[src/rtl/reset_seq_pkg.sv]
// Package: reset_seq_pkg
// Shared definitions for the reset sequencer slice.
// - state_e: FSM state encodings.
// - idx_width(n_dom): width of the domain index, never below 1 bit.
// - hold_width(hold_cyc): width of the hold counter; it can reach hold_cyc.
package reset_seq_pkg;

  typedef enum logic [1:0] {
    StAssert  = 2'd0,
    StRelease = 2'd1,
    StDone    = 2'd2
  } state_e;

  function automatic int unsigned idx_width(input int unsigned n_dom);
    return (n_dom > 1) ? $clog2(n_dom) : 1;
  endfunction

  // The counter is incremented once more on the cycle it leaves ASSERT,
  // so it has to be able to hold the value hold_cyc itself.
  function automatic int unsigned hold_width(input int unsigned hold_cyc);
    return $clog2(hold_cyc + 1);
  endfunction

endpackage

[src/rtl/reset_seq_ctrl_if.sv]
// Interface: reset_seq_ctrl_if
// Control/status bundle of the reset sequencer.
//   test_shift  master->slave  force every domain out of reset
//   dly_cfg     master->slave  release spacing D (releases are D+1 cycles apart)
//   sw_rst_req  master->slave  software re-reset request (level)
//   sw_rst_ack  slave->master  one-cycle pulse when a software sequence completes
//   dom_rst_n   slave->master  per-domain active-low resets
//   seq_done    slave->master  all domains released
//   busy        slave->master  sequence in progress
// The sequencer connects to the slave modport, its driver to the master modport.
interface reset_seq_ctrl_if #(
  parameter int unsigned N_DOM = 4,
  parameter int unsigned CNT_W = 8
);

  logic             test_shift;
  logic [CNT_W-1:0] dly_cfg;
  logic             sw_rst_req;
  logic             sw_rst_ack;
  logic [N_DOM-1:0] dom_rst_n;
  logic             seq_done;
  logic             busy;

  modport master (
    output test_shift,
    output dly_cfg,
    output sw_rst_req,
    input  sw_rst_ack,
    input  dom_rst_n,
    input  seq_done,
    input  busy
  );

  modport slave (
    input  test_shift,
    input  dly_cfg,
    input  sw_rst_req,
    output sw_rst_ack,
    output dom_rst_n,
    output seq_done,
    output busy
  );

endinterface

[src/rtl/rst_dly_cnt.sv]
// Module: rst_dly_cnt
// Loadable down-counter that sets the spacing between domain releases.
//   clk       clock
//   rst       synchronous active-high reset, clears the count
//   load      load load_val (has priority over dec)
//   load_val  value to load
//   dec       decrement; ignored once the count is zero (no wrap)
//   is_zero   count is zero
module rst_dly_cnt #(
  parameter int unsigned CNT_W = 8
) (
  input  logic             clk,
  input  logic             rst,
  input  logic             load,
  input  logic [CNT_W-1:0] load_val,
  input  logic             dec,
  output logic             is_zero
);

  logic [CNT_W-1:0] cnt_q;

  always_ff @(posedge clk) begin
    if (rst) begin
      cnt_q <= '0;
    end else if (load) begin
      cnt_q <= load_val;
    end else if (dec && (cnt_q != '0)) begin
      cnt_q <= cnt_q - CNT_W'(1);
    end
  end

  assign is_zero = (cnt_q == '0);

endmodule

[src/rtl/reset_seq_ctrl.sv]
// Module: reset_seq_ctrl
// Releases N_DOM reset domains in order (domain 0 first) after holding all of
// them for HOLD_CYC cycles, with D+1 cycles between releases (D = dly_cfg,
// resampled at every counter reload). Software can restart the whole sequence
// from DONE; test_shift forces every domain out of reset without disturbing
// the sequencer.
//   clk   clock
//   rst   synchronous active-high reset, restarts the sequence
//   bus   reset_seq_ctrl_if slave modport (controls and status)
// All outputs are registered except the test_shift OR onto dom_rst_n.
module reset_seq_ctrl
  import reset_seq_pkg::*;
#(
  parameter int unsigned N_DOM    = 4,
  parameter int unsigned CNT_W    = 8,
  parameter int unsigned HOLD_CYC = 8
) (
  input logic              clk,
  input logic              rst,
  reset_seq_ctrl_if.slave  bus
);

  localparam int unsigned IdxW  = idx_width(N_DOM);
  localparam int unsigned HoldW = hold_width(HOLD_CYC);

  localparam logic [IdxW-1:0]  IdxLast  = IdxW'(N_DOM - 1);
  localparam logic [HoldW-1:0] HoldLast = HoldW'(HOLD_CYC - 1);

  state_e             state_q;
  logic [HoldW-1:0]   hold_cnt_q;
  logic [IdxW-1:0]    idx_q;
  logic [N_DOM-1:0]   dom_q;
  logic               seq_done_q;
  logic               busy_q;
  logic               ack_q;
  logic               sw_flag_q;

  logic               cnt_load;
  logic               cnt_dec;
  logic               cnt_zero;

  // Spacing counter: loaded on the last hold cycle and after every release
  // except the final one, otherwise counted down while releasing.
  always_comb begin
    cnt_load = 1'b0;
    cnt_dec  = 1'b0;
    case (state_q)
      StAssert: begin
        cnt_load = (hold_cnt_q == HoldLast);
      end
      StRelease: begin
        cnt_dec  = !cnt_zero;
        cnt_load = cnt_zero && (idx_q != IdxLast);
      end
      default: ;
    endcase
  end

  rst_dly_cnt #(
    .CNT_W (CNT_W)
  ) u_dly_cnt (
    .clk      (clk),
    .rst      (rst),
    .load     (cnt_load),
    .load_val (bus.dly_cfg),
    .dec      (cnt_dec),
    .is_zero  (cnt_zero)
  );

  always_ff @(posedge clk) begin
    if (rst) begin
      state_q    <= StAssert;
      hold_cnt_q <= '0;
      idx_q      <= '0;
      dom_q      <= '0;
      seq_done_q <= 1'b0;
      busy_q     <= 1'b1;
      ack_q      <= 1'b0;
      sw_flag_q  <= 1'b0;
    end else begin
      case (state_q)
        StAssert: begin
          hold_cnt_q <= hold_cnt_q + HoldW'(1);
          if (hold_cnt_q == HoldLast) begin
            state_q <= StRelease;
            idx_q   <= '0;
          end
        end
        StRelease: begin
          if (cnt_zero) begin
            dom_q <= dom_q | (N_DOM'(1) << idx_q);
            if (idx_q == IdxLast) begin
              state_q    <= StDone;
              seq_done_q <= 1'b1;
              busy_q     <= 1'b0;
              // Ack only sequences that software started.
              ack_q      <= sw_flag_q;
              sw_flag_q  <= 1'b0;
            end else begin
              idx_q <= idx_q + IdxW'(1);
            end
          end
        end
        StDone: begin
          ack_q <= 1'b0;
          if (bus.sw_rst_req) begin
            state_q    <= StAssert;
            dom_q      <= '0;
            seq_done_q <= 1'b0;
            busy_q     <= 1'b1;
            hold_cnt_q <= '0;
            sw_flag_q  <= 1'b1;
          end
        end
        default: begin
          state_q <= StAssert;
        end
      endcase
    end
  end

  assign bus.dom_rst_n  = dom_q | {N_DOM{bus.test_shift}};
  assign bus.seq_done   = seq_done_q;
  assign bus.busy       = busy_q;
  assign bus.sw_rst_ack = ack_q;

endmodule

[src/flat_wrapper.sv]
// flat-port wrapper written by rule: the top's interface ports become plain ports
module reset_seq_ctrl_flat import reset_seq_pkg::*;
#(
  parameter int unsigned N_DOM    = 4,
  parameter int unsigned CNT_W    = 8,
  parameter int unsigned HOLD_CYC = 8
)
  (clk, rst, bus_test_shift, bus_dly_cfg, bus_sw_rst_req, bus_sw_rst_ack, bus_dom_rst_n, bus_seq_done, bus_busy);
  reset_seq_ctrl_if #(.N_DOM(N_DOM), .CNT_W(CNT_W)) bus_i ();
  input logic clk;
  input logic rst;
  input wire logic [$bits(bus_i.test_shift)-1:0] bus_test_shift;
  input wire logic [$bits(bus_i.dly_cfg)-1:0] bus_dly_cfg;
  input wire logic [$bits(bus_i.sw_rst_req)-1:0] bus_sw_rst_req;
  output wire logic [$bits(bus_i.sw_rst_ack)-1:0] bus_sw_rst_ack;
  output wire logic [$bits(bus_i.dom_rst_n)-1:0] bus_dom_rst_n;
  output wire logic [$bits(bus_i.seq_done)-1:0] bus_seq_done;
  output wire logic [$bits(bus_i.busy)-1:0] bus_busy;
  assign bus_i.test_shift = bus_test_shift;
  assign bus_i.dly_cfg = bus_dly_cfg;
  assign bus_i.sw_rst_req = bus_sw_rst_req;
  assign bus_sw_rst_ack = bus_i.sw_rst_ack;
  assign bus_dom_rst_n = bus_i.dom_rst_n;
  assign bus_seq_done = bus_i.seq_done;
  assign bus_busy = bus_i.busy;
  reset_seq_ctrl #(.N_DOM(N_DOM), .CNT_W(CNT_W), .HOLD_CYC(HOLD_CYC)) u_core (.clk(clk), .rst(rst), .bus(bus_i));
endmodule
[config.mk]
export PLATFORM = ihp-sg13g2
export DESIGN_NAME = reset_seq_ctrl_flat
export DESIGN_NICKNAME = d
export VERILOG_FILES = /design/src/rtl/reset_seq_pkg.sv /design/src/rtl/reset_seq_ctrl_if.sv /design/src/rtl/rst_dly_cnt.sv /design/src/rtl/reset_seq_ctrl.sv /design/src/flat_wrapper.sv
export SDC_FILE = /design/constraint.sdc
export NUM_CORES = 1
export LEC_CHECK = 0
export BUFFER_PORTS_ARGS = -buffer_cell sg13g2_buf_2
export CAP_MARGIN = 10
export CORE_MARGIN = 35
export CORE_UTILIZATION = 35
export DETAILED_ROUTE_END_ITERATION = 8
export PLACE_DENSITY = 0.59
export SYNTH_ARGS = -nofsm -noshare
export SYNTH_HDL_FRONTEND = slang
export SYNTH_SLANG_ARGS = --single-unit
[constraint.sdc]
create_clock -name clk -period 2.65 [get_ports clk]
set_input_delay 0.53 -clock clk [delete_from_list [all_inputs] [get_ports clk]]
set_output_delay 0.53 -clock clk [all_outputs]
set_load 0.05 [all_outputs]
# ---- Word-level counts from Yosys, hierarchy flattened
# Cells that the tools add are included.
dict set report word_totals {
  latchBits 0
  in_bits 12
  ram_bits 0
  register_bits 24
  n_memories 0
  rom_bits 0
}
dict set report op_classes {
  muxes 28
  div_mod_pow 0
  eq_ne 10
  n_mul 0
  n_lt_le_gt_ge 0
  shifts 1
  add_sub_neg 3
  n_reduce_logical 16
  bitwise 2
}
# cell n
set op_table {}
lappend op_table {{$mux 8} 2}
lappend op_table {{$pmux 4 s2} 2}
lappend op_table {{$mux 2} 7}
lappend op_table {{$reduce_and 4->1} 3}
lappend op_table {{$mux 1} 9}
lappend op_table {{$logic_not 8->1} 1}
lappend op_table {{$mux 4} 2}
lappend op_table {{$or 4x4->4} 2}
lappend op_table {{$pmux 1 s2} 4}
lappend op_table {{$reduce_bool 2->1} 4}
lappend op_table {{$reduce_bool 8->1} 1}
lappend op_table {{$sub 8x1->8 const B} 1}
lappend op_table {{$ne 2x1->1 const B} 3}
lappend op_table {{$ne 2x2->1 const B} 3}
lappend op_table {{$pmux 2 s3} 1}
lappend op_table {{$reduce_and 3->1} 2}
lappend op_table {{$add 4x1->4 const B} 1}
lappend op_table {{$eq 2x2->1 const B} 2}
lappend op_table {{$eq 4x3->1 const B} 1}
lappend op_table {{$pmux 2 s2} 1}
lappend op_table {{$shl 1x2->4 const A} 1}
lappend op_table {{$add 2x1->2 const B} 1}
lappend op_table {{$eq 2x1->1 const B} 1}
lappend op_table {{$logic_and 1x1->1} 2}
lappend op_table {{3 further kinds} 3}

# ---- Longest topological paths before layout
# Gate-level depths: netlist of run 1.
dict set report depth {
  ltp_word 6
  ltp_mapped 6
  mapped_depth_nobuf 5
}

# ---- Hierarchy
# From an unflattened synthesis of run 1, not the netlist that was laid out.
dict set report unflattened {
  cells_unflattened 157
  area_unflattened_um2 2411.2
}
# module cells_per_inst area_each_um2 instances
set by_module_without_submodules {}
lappend by_module_without_submodules {reset_seq_ctrl 94 1498.6 1}
lappend by_module_without_submodules {rst_dly_cnt 63 912.6 1}

# ---- Worst setup path after synthesis of run 1
# Ideal clock, no wire load.
dict set report synth_timing {
  kind {input port to output port}
  start {input port bus_test_shift}
  end {output port bus_dom_rst_n[0]}
  required_time_ps 2120
  stages 1
  path_buffers 0
  t_arrival_ps 734
  path_slack_ps 1386
  cell_sequence {or2_1}
}
dict set report synth_between {
  elab_chain_len 1
}
# element line_no
set synth_rtl {}
lappend synth_rtl {{from (decl)} flat_wrapper.sv:12} ;# input wire logic [$bits(bus_i.test_shift)-1:0] bus_test_shift;
lappend synth_rtl {{$or 4x4->4} reset_seq_ctrl.sv:122} ;# assign bus.dom_rst_n = dom_q | {N_DOM{bus.test_shift}};
lappend synth_rtl {{to (decl)} flat_wrapper.sv:16} ;# output wire logic [$bits(bus_i.dom_rst_n)-1:0] bus_dom_rst_n;
# No other way between the ends.

# ---- Final worst setup path of run 1
dict set report layout_timing {
  start {input port bus_test_shift}
  end {output port bus_dom_rst_n[3]}
}
# The elaborated chain is that of the path after synthesis.

==> results of run 1 <==
==> critical path, cell delays in order <==
cell and delay (ns):
buf_2 0.07, or2_1 0.10, buf_2 0.14
==> cell usage in the layout, fill, tap and decap left out, types with 2 or more instances in the layout <==
cell	n
dfrbpq_1	24
tiehi	24
buf_2	18
nor2_1	16
a21oi_1	16
o21ai_1	14
nand2_1	11
inv_1	9
or2_1	8
and2_1	8
nor2b_1	6
nor3_1	5
buf_4	5
nor3_2	4
nand3_1	4
a221oi_1	4
nand3b_1	3
or3_1	3
buf_1	3
nand2b_1	2
mux2_1	2
nand4_1	2
a22oi_1	2
==> through the flow <==
stage	hold WS, ns	power, mW	worst slack [ns]	area [um2]
2_1_floorplan	0.260	0.523	1.39	2560
3_3_place_gp	0.275	0.536	1.29	2720
3_5_place_dp	0.280	0.538	1.28	2720
4_1_cts	0.293	0.684	1.28	2790
5_1_grt	0.308	0.700	1.20	2790
6_report	0.288	0.675	1.28	2790
==> cell type report <==
type	instances	area, um2
clock buffer	5	72.6
fill	429	3760
inverter	9	49.0
multi-input combinational	117	1140
sequential	24	1180
tie	24	174
timing repair buffer	21	185
==> synth_stat cells, drive strengths merged <==
cell     n
a21o     1
a21oi   16
a221oi   4
a22oi    2
and2     8
and4     1
buf      3
dfrbpq  24
inv      9
mux2     2
nand2   12
nand2b   3
nand3    4
nand3b   3
nand4    2
nor2    17
nor2b    6
nor3     9
nor4     1
o21ai   14
or2      8
or3      4
tiehi    1
==> logic make-up (layout without fill, tap and decap cells) <==
logic type             count (synthesis)  after routing  share of synthesized area [%]
AO/OA/AOI/OAI                         37             37                           15.2
buffers and inverters                 12             35                           3.03
flip-flops                            24             24                           49.2
multiplexers                           2              2                           1.52
other                                  1             24                          0.303
AND/OR/NAND/NOR                       78             78                           30.7
==> how the worst max path moves through the flow <==
stage                         startpoint  cells after the start          endpoint  slack [ns]
6_report                  bus_test_shift                      3  bus_dom_rst_n[3]        1.28
5_1_grt        u_core.u_dly_cnt.cnt_q[3]                      5   u_core.idx_q[0]        1.20
4_1_cts                   bus_test_shift                      3  bus_dom_rst_n[3]        1.28
3_5_place_dp              bus_test_shift                      3  bus_dom_rst_n[3]        1.28
3_3_place_gp              bus_test_shift                      3  bus_dom_rst_n[1]        1.29
2_1_floorplan             bus_test_shift                      1  bus_dom_rst_n[0]        1.39
==> sequential cells by signal (all words and copies together) (netlist names) <==
signal and cells:
u_core.hold_cnt_q 4, u_core.bus.busy 1, u_core.sw_flag_q 1, u_core.bus.seq_done 1
u_core.dom_q 4, u_core.state_q 2, u_core.idx_q 2, u_core.u_dly_cnt.cnt_q 8
u_core.bus.sw_rst_ack 1
==> routing by layer <==
metal	track usage (%)	vias up	part of all wire [%]
Metal1	-	622	-
Metal2	6.73	505	54
Metal3	4.35	22	44
Metal4	0	0	1.5
Metal5	0	-	0
==> power breakdown <==
group / switching (mW) / internal, mW
clock: 0.0745 / 0.0696
combinational: 0.0241 / 0.0128
sequential: 0.00256 / 0.492
total: 0.101 / 0.574
==> flow_summary_export.csv, run 1 <==
group,metric,value,unit
setup_path,worstSetupPathType,"input pin to output pin",
synth,netlist_area,2390,um2
place,io_buffers,18,
run_status,status,"finished, final reports clean",
sta,period_needed,1.37,ns
clock_tree,cts_sinks,24,
place,gp_congestion,0.485,
die,ios,19,
place,dpl.cell_count,195,
global_routing,grt_pass1_wl,7240,um
finish,n_antenna_cell,0,
clock_tree,insertion_delay,0.19,ns
sta,grt_setup_unrepaired,"no",
sta,slew_viol_final,0,
die,nWellTaps,0,
min_path,hold_class,"register to register",
clock_tree,hold_buffers,0,
global_routing,grt_antenna_before_repair,0,
clock_tree,cts_root_buf,"buf_4",
setup_path,reg2reg_setup_slack,1.31,ns
synth,synth_top_area_share,49.2,%
route,first_pass_iters,4,
synth,synth_area_per_cell,15.5,um2
route,wl_metal2,2510,um
route,vias,1149,
setup_path,timing.rr.start,"u_core.state_q[0]",
min_path,whs_endpoint,"u_core.dom_q[0]",
setup_path,required,2.12,ns
route,postRouteAntennaNets,0,
pwr,p_per_area,242,nW/um2
sta,hold_viol,0,
min_path,worstHoldStart,"u_core.dom_q[0]",
sta,worst_pin_slew,0.312,ns
sta,relSlewSlack,87.6,%
route,remaining_drc_errors,0,
clock_tree,postCtsSetupRepairBufs,0,
pwr,vdd_drop_max,0.00176,V
clock_tree,cts_buffer_depth,2,
finish,drive_gt1_share,15.5,%
clock_tree,cts_tree,"done",
sta,drv_fanout,0,
synth,yosysSeqAreaShare,49.2,%
finish,area.growth.synth_to_final,16.8,%
die,core_area,6550,um2
setup_path,crit_arrival,0.84,ns
route,vias_per_cell,5.75,
route,wl,4640,um
clock_tree,cts_buffers,5,
route,first_iter_violations,44,
die,dieArea,23300,um2
sta,timing.final.crit_share,51.6,%
sta,setup_viol,0,
place,hpwl,3730,um
clock_tree,post_cts_resized,0,
sta,finClkSkew,0.00405,ns
synth,yosysWarnings,1,
die,die_h,153,um
synth,synth_cell_types,29,
synth,ys_seq_elements,24,
die,start_util,36.5,%
clock_tree,clk_pin_slew,0.04,ns
pwr,leakagePower,241,nW
setup_path,cp_max_fo,4,
global_routing,grt_use_total,2.71,%
global_routing,grt_max_degree,9,
route,route.metal3.wl,2060,um
setup_path,worstSetupStartpointType,"input pin",
sta,max_freq,732,MHz
route,wire_per_inst,23.2,um
min_path,holdPathStages,2,
die,rows,21,
synth,syn-instance-count,154,
global_routing,grt_remaining_overflow,0,
synth,synth_area_leaders,"dfrbpq_1 49%, a21oi_1 6.1%, o21ai_1 5.3%",
setup_path,r2r-end,"u_core.u_dly_cnt.cnt_q[1]",
run,maxCapViolCount,0,
finish,fin_util,42.6,%
setup_path,cp-end-kind,"output pin",
finish,stdcell_count,200,
route,wl_metal4,70,um
global_routing,grt_pass1_vias,1170,
die,die_w,153,um
setup_path,rr_worst_depth,6,
synth,yosysTopAreaCell,"dfrbpq_1",
clock_tree,h-tree-depth,2,
sta,setup_tns,0,ns
finish,final_nets,214,
No activity file was read; power rests on OpenSTA's default activity.
==> run 2: changes to the inputs <==
Clock period 2.65 ns to 1.37 ns, I/O delays scaled along.
==> flow_summary_export.csv, run 2 (synthesis gave the netlist of run 1 again) <==
group,metric,value,unit
run_status,status,"finished, final reports clean",
die,rows,21,
route,wire_per_inst,23.2,um
global_routing,grt_pass1_wl,7360,um
route,remaining_drc_errors,0,
setup_path,crit_arrival,1.35,ns
route,postRouteAntennaNets,0,
pwr,switching_share,15.1,%
die,die_h,153,um
sta,timing.final.crit_share,93.7,%
sta,drv_fanout,0,
finish,largest_reg_flops,8,
setup_path,worstSetupStartpointType,"register",
sta,relSlewSlack,88.0,%
pwr,p_int,1.11,mW
die,core_area,6550,um2
sta,max_freq,779,MHz
pwr,p_clk_share,21.5,%
clock_tree,postCtsSetupRepairBufs,0,
setup_path,worstSetupPathType,"register to register",
global_routing,grt_remaining_overflow,0,
die,nWellTaps,0,
setup_path,cp-end-kind,"register",
setup_path,required,1.44,ns
finish,area.growth.synth_to_final,18.3,%
clock_tree,insertion_delay,0.19,ns
sta,grt_setup_unrepaired,"no",
sta,worst_pin_slew,0.302,ns
clock_tree,cts_root_buf,"buf_4",
pwr,netSwitchingPower,0.198,mW
min_path,hold_class,"input pin to register",
route,first_pass_iters,4,
pwr,pwr-share-comb,5.5,%
sta,period_needed,1.28,ns
clock_tree,cts_buffers,5,
route,wl,4760,um
sta,setup_tns,0,ns
route,vias_per_cell,5.75,
sta,fin_hold_ws,0.259,ns
die,ios,19,
global_routing,grt_use_total,2.77,%
finish,layout_common_cells,"24 x dfrbpq_1, 24 x tiehi, 18 x buf_2",
route,first_iter_violations,41,
place,io_buffers,18,
pwr,vdd_drop_max,0.00251,V
finish,final_nets,219,
sta,setup_viol,0,
global_routing,grt_pass1_vias,1197,
run,maxCapViolCount,0,
sta,slew_viol_final,0,
setup_path,critical_path.max_stage_delay,0.26,ns
pwr,p_per_area,463,nW/um2
die,die_w,153,um
finish,n_antenna_cell,0,
global_routing,grt_antenna_before_repair,0,
sta,finClkSkew,0.00298,ns
clock_tree,cts_buffer_depth,2,
clock_tree,cts_tree,"done",
route,vias,1178,
place,hpwl,3810,um
pwr,p_total,1.31,mW
die,start_util,36.5,%
finish,drive_gt1_share,15.1,%
finish,reg_top3,"u_core.u_dly_cnt.cnt_q: 8 flops, u_core.dom_q: 4 flops, u_core.hold_cnt_q: 4 flops",
finish,top_register,"u_core.u_dly_cnt.cnt_q",
sta,hold_viol,0,
pwr,seqPwrFrac,73.0,%
clock_tree,hold_buffers,0,
clock_tree,post_cts_resized,0,
setup_path,critPathSlowestCell,"dfrbpq_1",
place,gp_congestion,0.489,
die,dieArea,23300,um2
finish,fillers,429,
setup_path,crit_chain,"nor2b_1 > nand2_2 > o21ai_1 > a21oi_1 > nor2_1",
setup_path,cp_max_fo,8,
pwr,leakagePower,238,nW
clock_tree,cts_sinks,24,
clock_tree,clk_pin_slew,0.05,ns
global_routing,grt_max_degree,9,
clock_tree,h-tree-depth,2,
run 2: final cells by class:
| class | instances | area [um2] | area share (%) |
|---|---|---|---|
| sequential | 24 | 1180 | 41.6 |
| multi-input combinational | 117 | 1140 | 40.2 |
| timing repair buffer | 26 | 221 | 7.83 |
| tie | 24 | 174 | 6.16 |
| clock buffer | 5 | 72.6 | 2.57 |
| inverter | 9 | 49.0 | 1.73 |
run 2: per-stage QoR:
stage / instances / utilization (%) / cell area, um2 / setup WS, ns
final: 205 / 43.2 / 2830 / 0.0868
after global routing: 205 / 43.2 / 2830 / 0.0147
after CTS: 205 / 43.2 / 2830 / 0.131
after detailed placement: 200 / 42.1 / 2760 / 0.150
after global placement: 200 / 42.1 / 2760 / 0.192
after floorplan: 177 / - / 2560 / 0.274
run 2: power groups by stage:
stage | clock [mW] | combinational [mW] | sequential, mW
floorplan | 0 | 0.0444 | 0.967
global placement | 0 | 0.0709 | 0.968
detailed placement | 0 | 0.0720 | 0.969
CTS | 0.296 | 0.0725 | 0.955
global route | 0.315 | 0.0801 | 0.956
finish | 0.281 | 0.0724 | 0.956
run 2: critical path: cells and delay by family (launching register included):
kind,cells,cell delay [ns]
AO/OA/AOI/OAI,2,0.37
AND/OR/NAND/NOR,3,0.53
flip-flops,1,0.26
run 2: path summary, 6_finish.rpt:
check,startpoint,endpoint,slack (ns),cells after the start
max,u_core.state_q[0],u_core.dom_q[1],0.09,5
min reg2reg,u_core.dom_q[3],u_core.dom_q[3],0.29,2
max reg2reg,u_core.state_q[0],u_core.dom_q[1],0.09,5
min,bus_dly_cfg[0],u_core.u_dly_cnt.cnt_q[0],0.26,3
run 2: routing by layer:
metal   share of wire (%)  track usage [%]  wire length (um)
Metal3                 44             4.49              2070
Metal2                 54             6.81              2580
Metal5                  0                0                 0
Metal4                2.2                0               104
==> run 3: changes to the inputs <==
Settings changed: ABC_AREA from default to 1.
==> flow_summary_export.csv, run 3 <==
group,metric,value,unit
setup_path,critPathSlowestCell,"dfrbpq_1",
global_routing,grt_use_total,2.64,%
synth,ys.flop_type,"dfrbpq_1",
pwr,netSwitchingPower,0.227,mW
clock_tree,cts_sinks,24,
sta,setup_viol,0,
clock_tree,hold_buffers,0,
synth,synth-xor-area-share,1.69,%
finish,top_register,"u_core.u_dly_cnt.cnt_q",
clock_tree,clk_pin_slew,0.05,ns
finish,fin_util,45.9,%
synth,synth_cell_types,23,
place,post-place-ws,0.0473,ns
place,hpwl,3720,um
die,dieArea,24300,um2
setup_path,crit_chain,"nor2_2 > nand4_1 > nor3_2 > nand3_1 > nand2_2 > buf_2 > nand2_1 > nand2_1 > nor2_1 > nor2_1",
die,nWellTaps,0,
route,wire_per_inst,18.2,um
finish,fin_area,3110,um2
die,ios,19,
global_routing,grt_remaining_overflow,0,
synth,synth_comb_area_leader,"simple AND/OR/NAND/NOR gates",
pwr,p_clk_share,20.5,%
clock_tree,insertion_delay,0.19,ns
synth,synth_top_area_share,45.7,%
place,gp_congestion,0.496,
die,die_w,156,um
synth,synth.top_cells.by_count,"44 x nand2_1, 29 x inv_1, 24 x dfrbpq_1",
synth,synth_area_per_cell,13.3,um2
clock_tree,cts_buffer_depth,2,
synth,yosysTopAreaCell,"dfrbpq_1",
place,placed_area,2930,um2
sta,drv_fanout,0,
die,core_area,6780,um2
run,maxCapViolCount,0,
route,route.metal3.wl,2020,um
clock_tree,cts_root_buf,"buf_4",
finish,final_nets,272,
pwr,vdd_drop_max,0.00260,V
die,rows,21,
global_routing,grt_antenna_before_repair,0,
finish,layout_common_cells,"43 x nand2_1, 28 x inv_1, 24 x buf_2, 24 x dfrbpq_1, 24 x tiehi",
synth,ys_seq_elements,24,
route,postRouteAntennaNets,0,
finish,final_common_cell,"nand2_1",
min_path,hold_class,"input pin to register",
synth,yosysWarnings,1,
setup_path,critical_path.max_stage_delay,0.21,ns
finish,fillers,441,
synth,synth_compound_area_share,7.97,%
clock_tree,h-tree-depth,2,
pwr,p_per_area,441,nW/um2
finish,n_antenna_cell,0,
place,io_buffers,18,
synth,yosysSeqAreaShare,45.7,%
synth,yosysMostFrequentCell,"nand2_1",
setup_path,cp-end-kind,"register",
sta,max_freq,785,MHz
synth,synth_area_leaders,"dfrbpq_1 46%, nand2_1 12%, inv_1 6.1%",
global_routing,grt_pass1_vias,1273,
clock_tree,cts_tree,"done",
finish,drive_gt1_share,15.9,%
sta,relSlewSlack,92.6,%
die,die_h,156,um
synth,muxShareOfSynthArea,0,%
global_routing,grt_max_degree,9,
finish,area.growth.synth_to_final,21.0,%
run_status,status,"finished, final reports clean",
finish,reg_top3,"u_core.u_dly_cnt.cnt_q: 8 flops, u_core.dom_q: 4 flops, u_core.hold_cnt_q: 4 flops",
clock_tree,cts_buffers,5,
sta,hold_viol,0,
finish,largest_reg_flops,8,
sta,fin_hold_ws,0.272,ns
setup_path,cp_max_fo,5,
route,wl,4700,um
synth,netlist_area,2570,um2
setup_path,crit_arrival,1.35,ns
setup_path,worstSetupPathType,"register to register",
sta,slew_viol_final,0,
die,start_util,37.9,%
route,first_iter_violations,41,
synth,syn-instance-count,193,
sta,period_needed,1.27,ns
pwr,seqPwrFrac,70.6,%
sta,finClkSkew,0.00407,ns
route,first_pass_iters,4,
sta,timing.final.crit_share,93.0,%
route,vias_per_cell,4.86,
sta,setup_ws,0.0965,ns
global_routing,grt_pass1_wl,7340,um
route,wl_metal4,36,um
route,wl_metal2,2640,um
pwr,pwr-share-comb,8.9,%
setup_path,reg2reg_setup_slack,0.1,ns
route,remaining_drc_errors,0,
pwr,p_int,1.14,mW
setup_path,worstSetupStartpointType,"register",
synth,synthSimpleGateAreaFrac,35.0,%
sta,worst_pin_slew,0.185,ns
pwr,leakagePower,239,nW
pwr,switching_share,16.6,%
setup_path,required,1.45,ns
route,vias,1255,
-- run 3: cell types whose count changed after synthesis, moves of 4 or more --
cell      change
nor2_1        +5
a221oi_1      -4
and2_1        -8
o21ai_1      -10
nand2_1      +33
nand4_1      +11
or2_1         -8
nand3_1      +11
inv_1        +20
nor2b_1       -5
-- run 3: critical path, delay by kind of cell (launching register included) --
family | cells | cell delay (ns)
and+or+nand+nor | 9 | 0.83
buffers and inverters | 1 | 0.11
DFF | 1 | 0.21
-- run 3: worst paths after layout --
kind                                  start                   endpoint  cells after the start
hold / removal                          rst          u_core.state_q[0]                      2
hold reg to reg        u_core.hold_cnt_q[1]       u_core.hold_cnt_q[1]                      2
setup reg to reg  u_core.u_dly_cnt.cnt_q[1]  u_core.u_dly_cnt.cnt_q[1]                     10
setup / recovery  u_core.u_dly_cnt.cnt_q[1]  u_core.u_dly_cnt.cnt_q[1]                     10
-- run 3: kinds of logic (layout without fill, tap and decap cells) --
logic type / after synthesis / in the layout
AO/OA/AOI/OAI: 22 / 22
XOR/XNOR: 3 / 3
buffers and inverters: 36 / 78
flip-flops: 24 / 24
other: 1 / 24
AND/OR/NAND/NOR: 107 / 107
-- run 3: area by class of cell --
class / instances / area, um2 / area share [%]
Sequential cell: 24 / 1180 / 37.8
Timing Repair Buffer: 44 / 377 / 12.1
Inverter: 29 / 160 / 5.13
Clock buffer: 5 / 72.6 / 2.33
Tie cell: 24 / 174 / 5.59
Multi-Input combinational cell: 132 / 1150 / 37.1
-- run 3: power by group through the flow --
stage               clock (mW)  combinational, mW  sequential [mW]
floorplan                    0             0.0822            0.981
global placement             0              0.116            0.981
detailed placement           0              0.117            0.981
CTS                      0.290              0.118            0.968
global route             0.311              0.139            0.968
finish                   0.281              0.123            0.968
-- run 3: routing by layer --
metal	share of wire, %	vias to the layer above	track usage, %
Metal5	0	-	0
Metal1	-	748	-
Metal3	43	4	4.38
Metal4	0.77	0	0
Metal2	56	503	6.40
-- run 3: metrics by stage --
stage	instances	total power, mW	setup TNS (ns)
floorplan	216	1.06	0
global placement	241	1.10	0
detailed placement	241	1.10	0
CTS	246	1.38	0
global route	258	1.42	-0.00194
finish	258	1.37	0
-- run 3: repair_timing --
item                                    CTS  global route
gates resized for setup                   0             5
setup buffers                             0            12
endpoints found under the setup margin    0             8
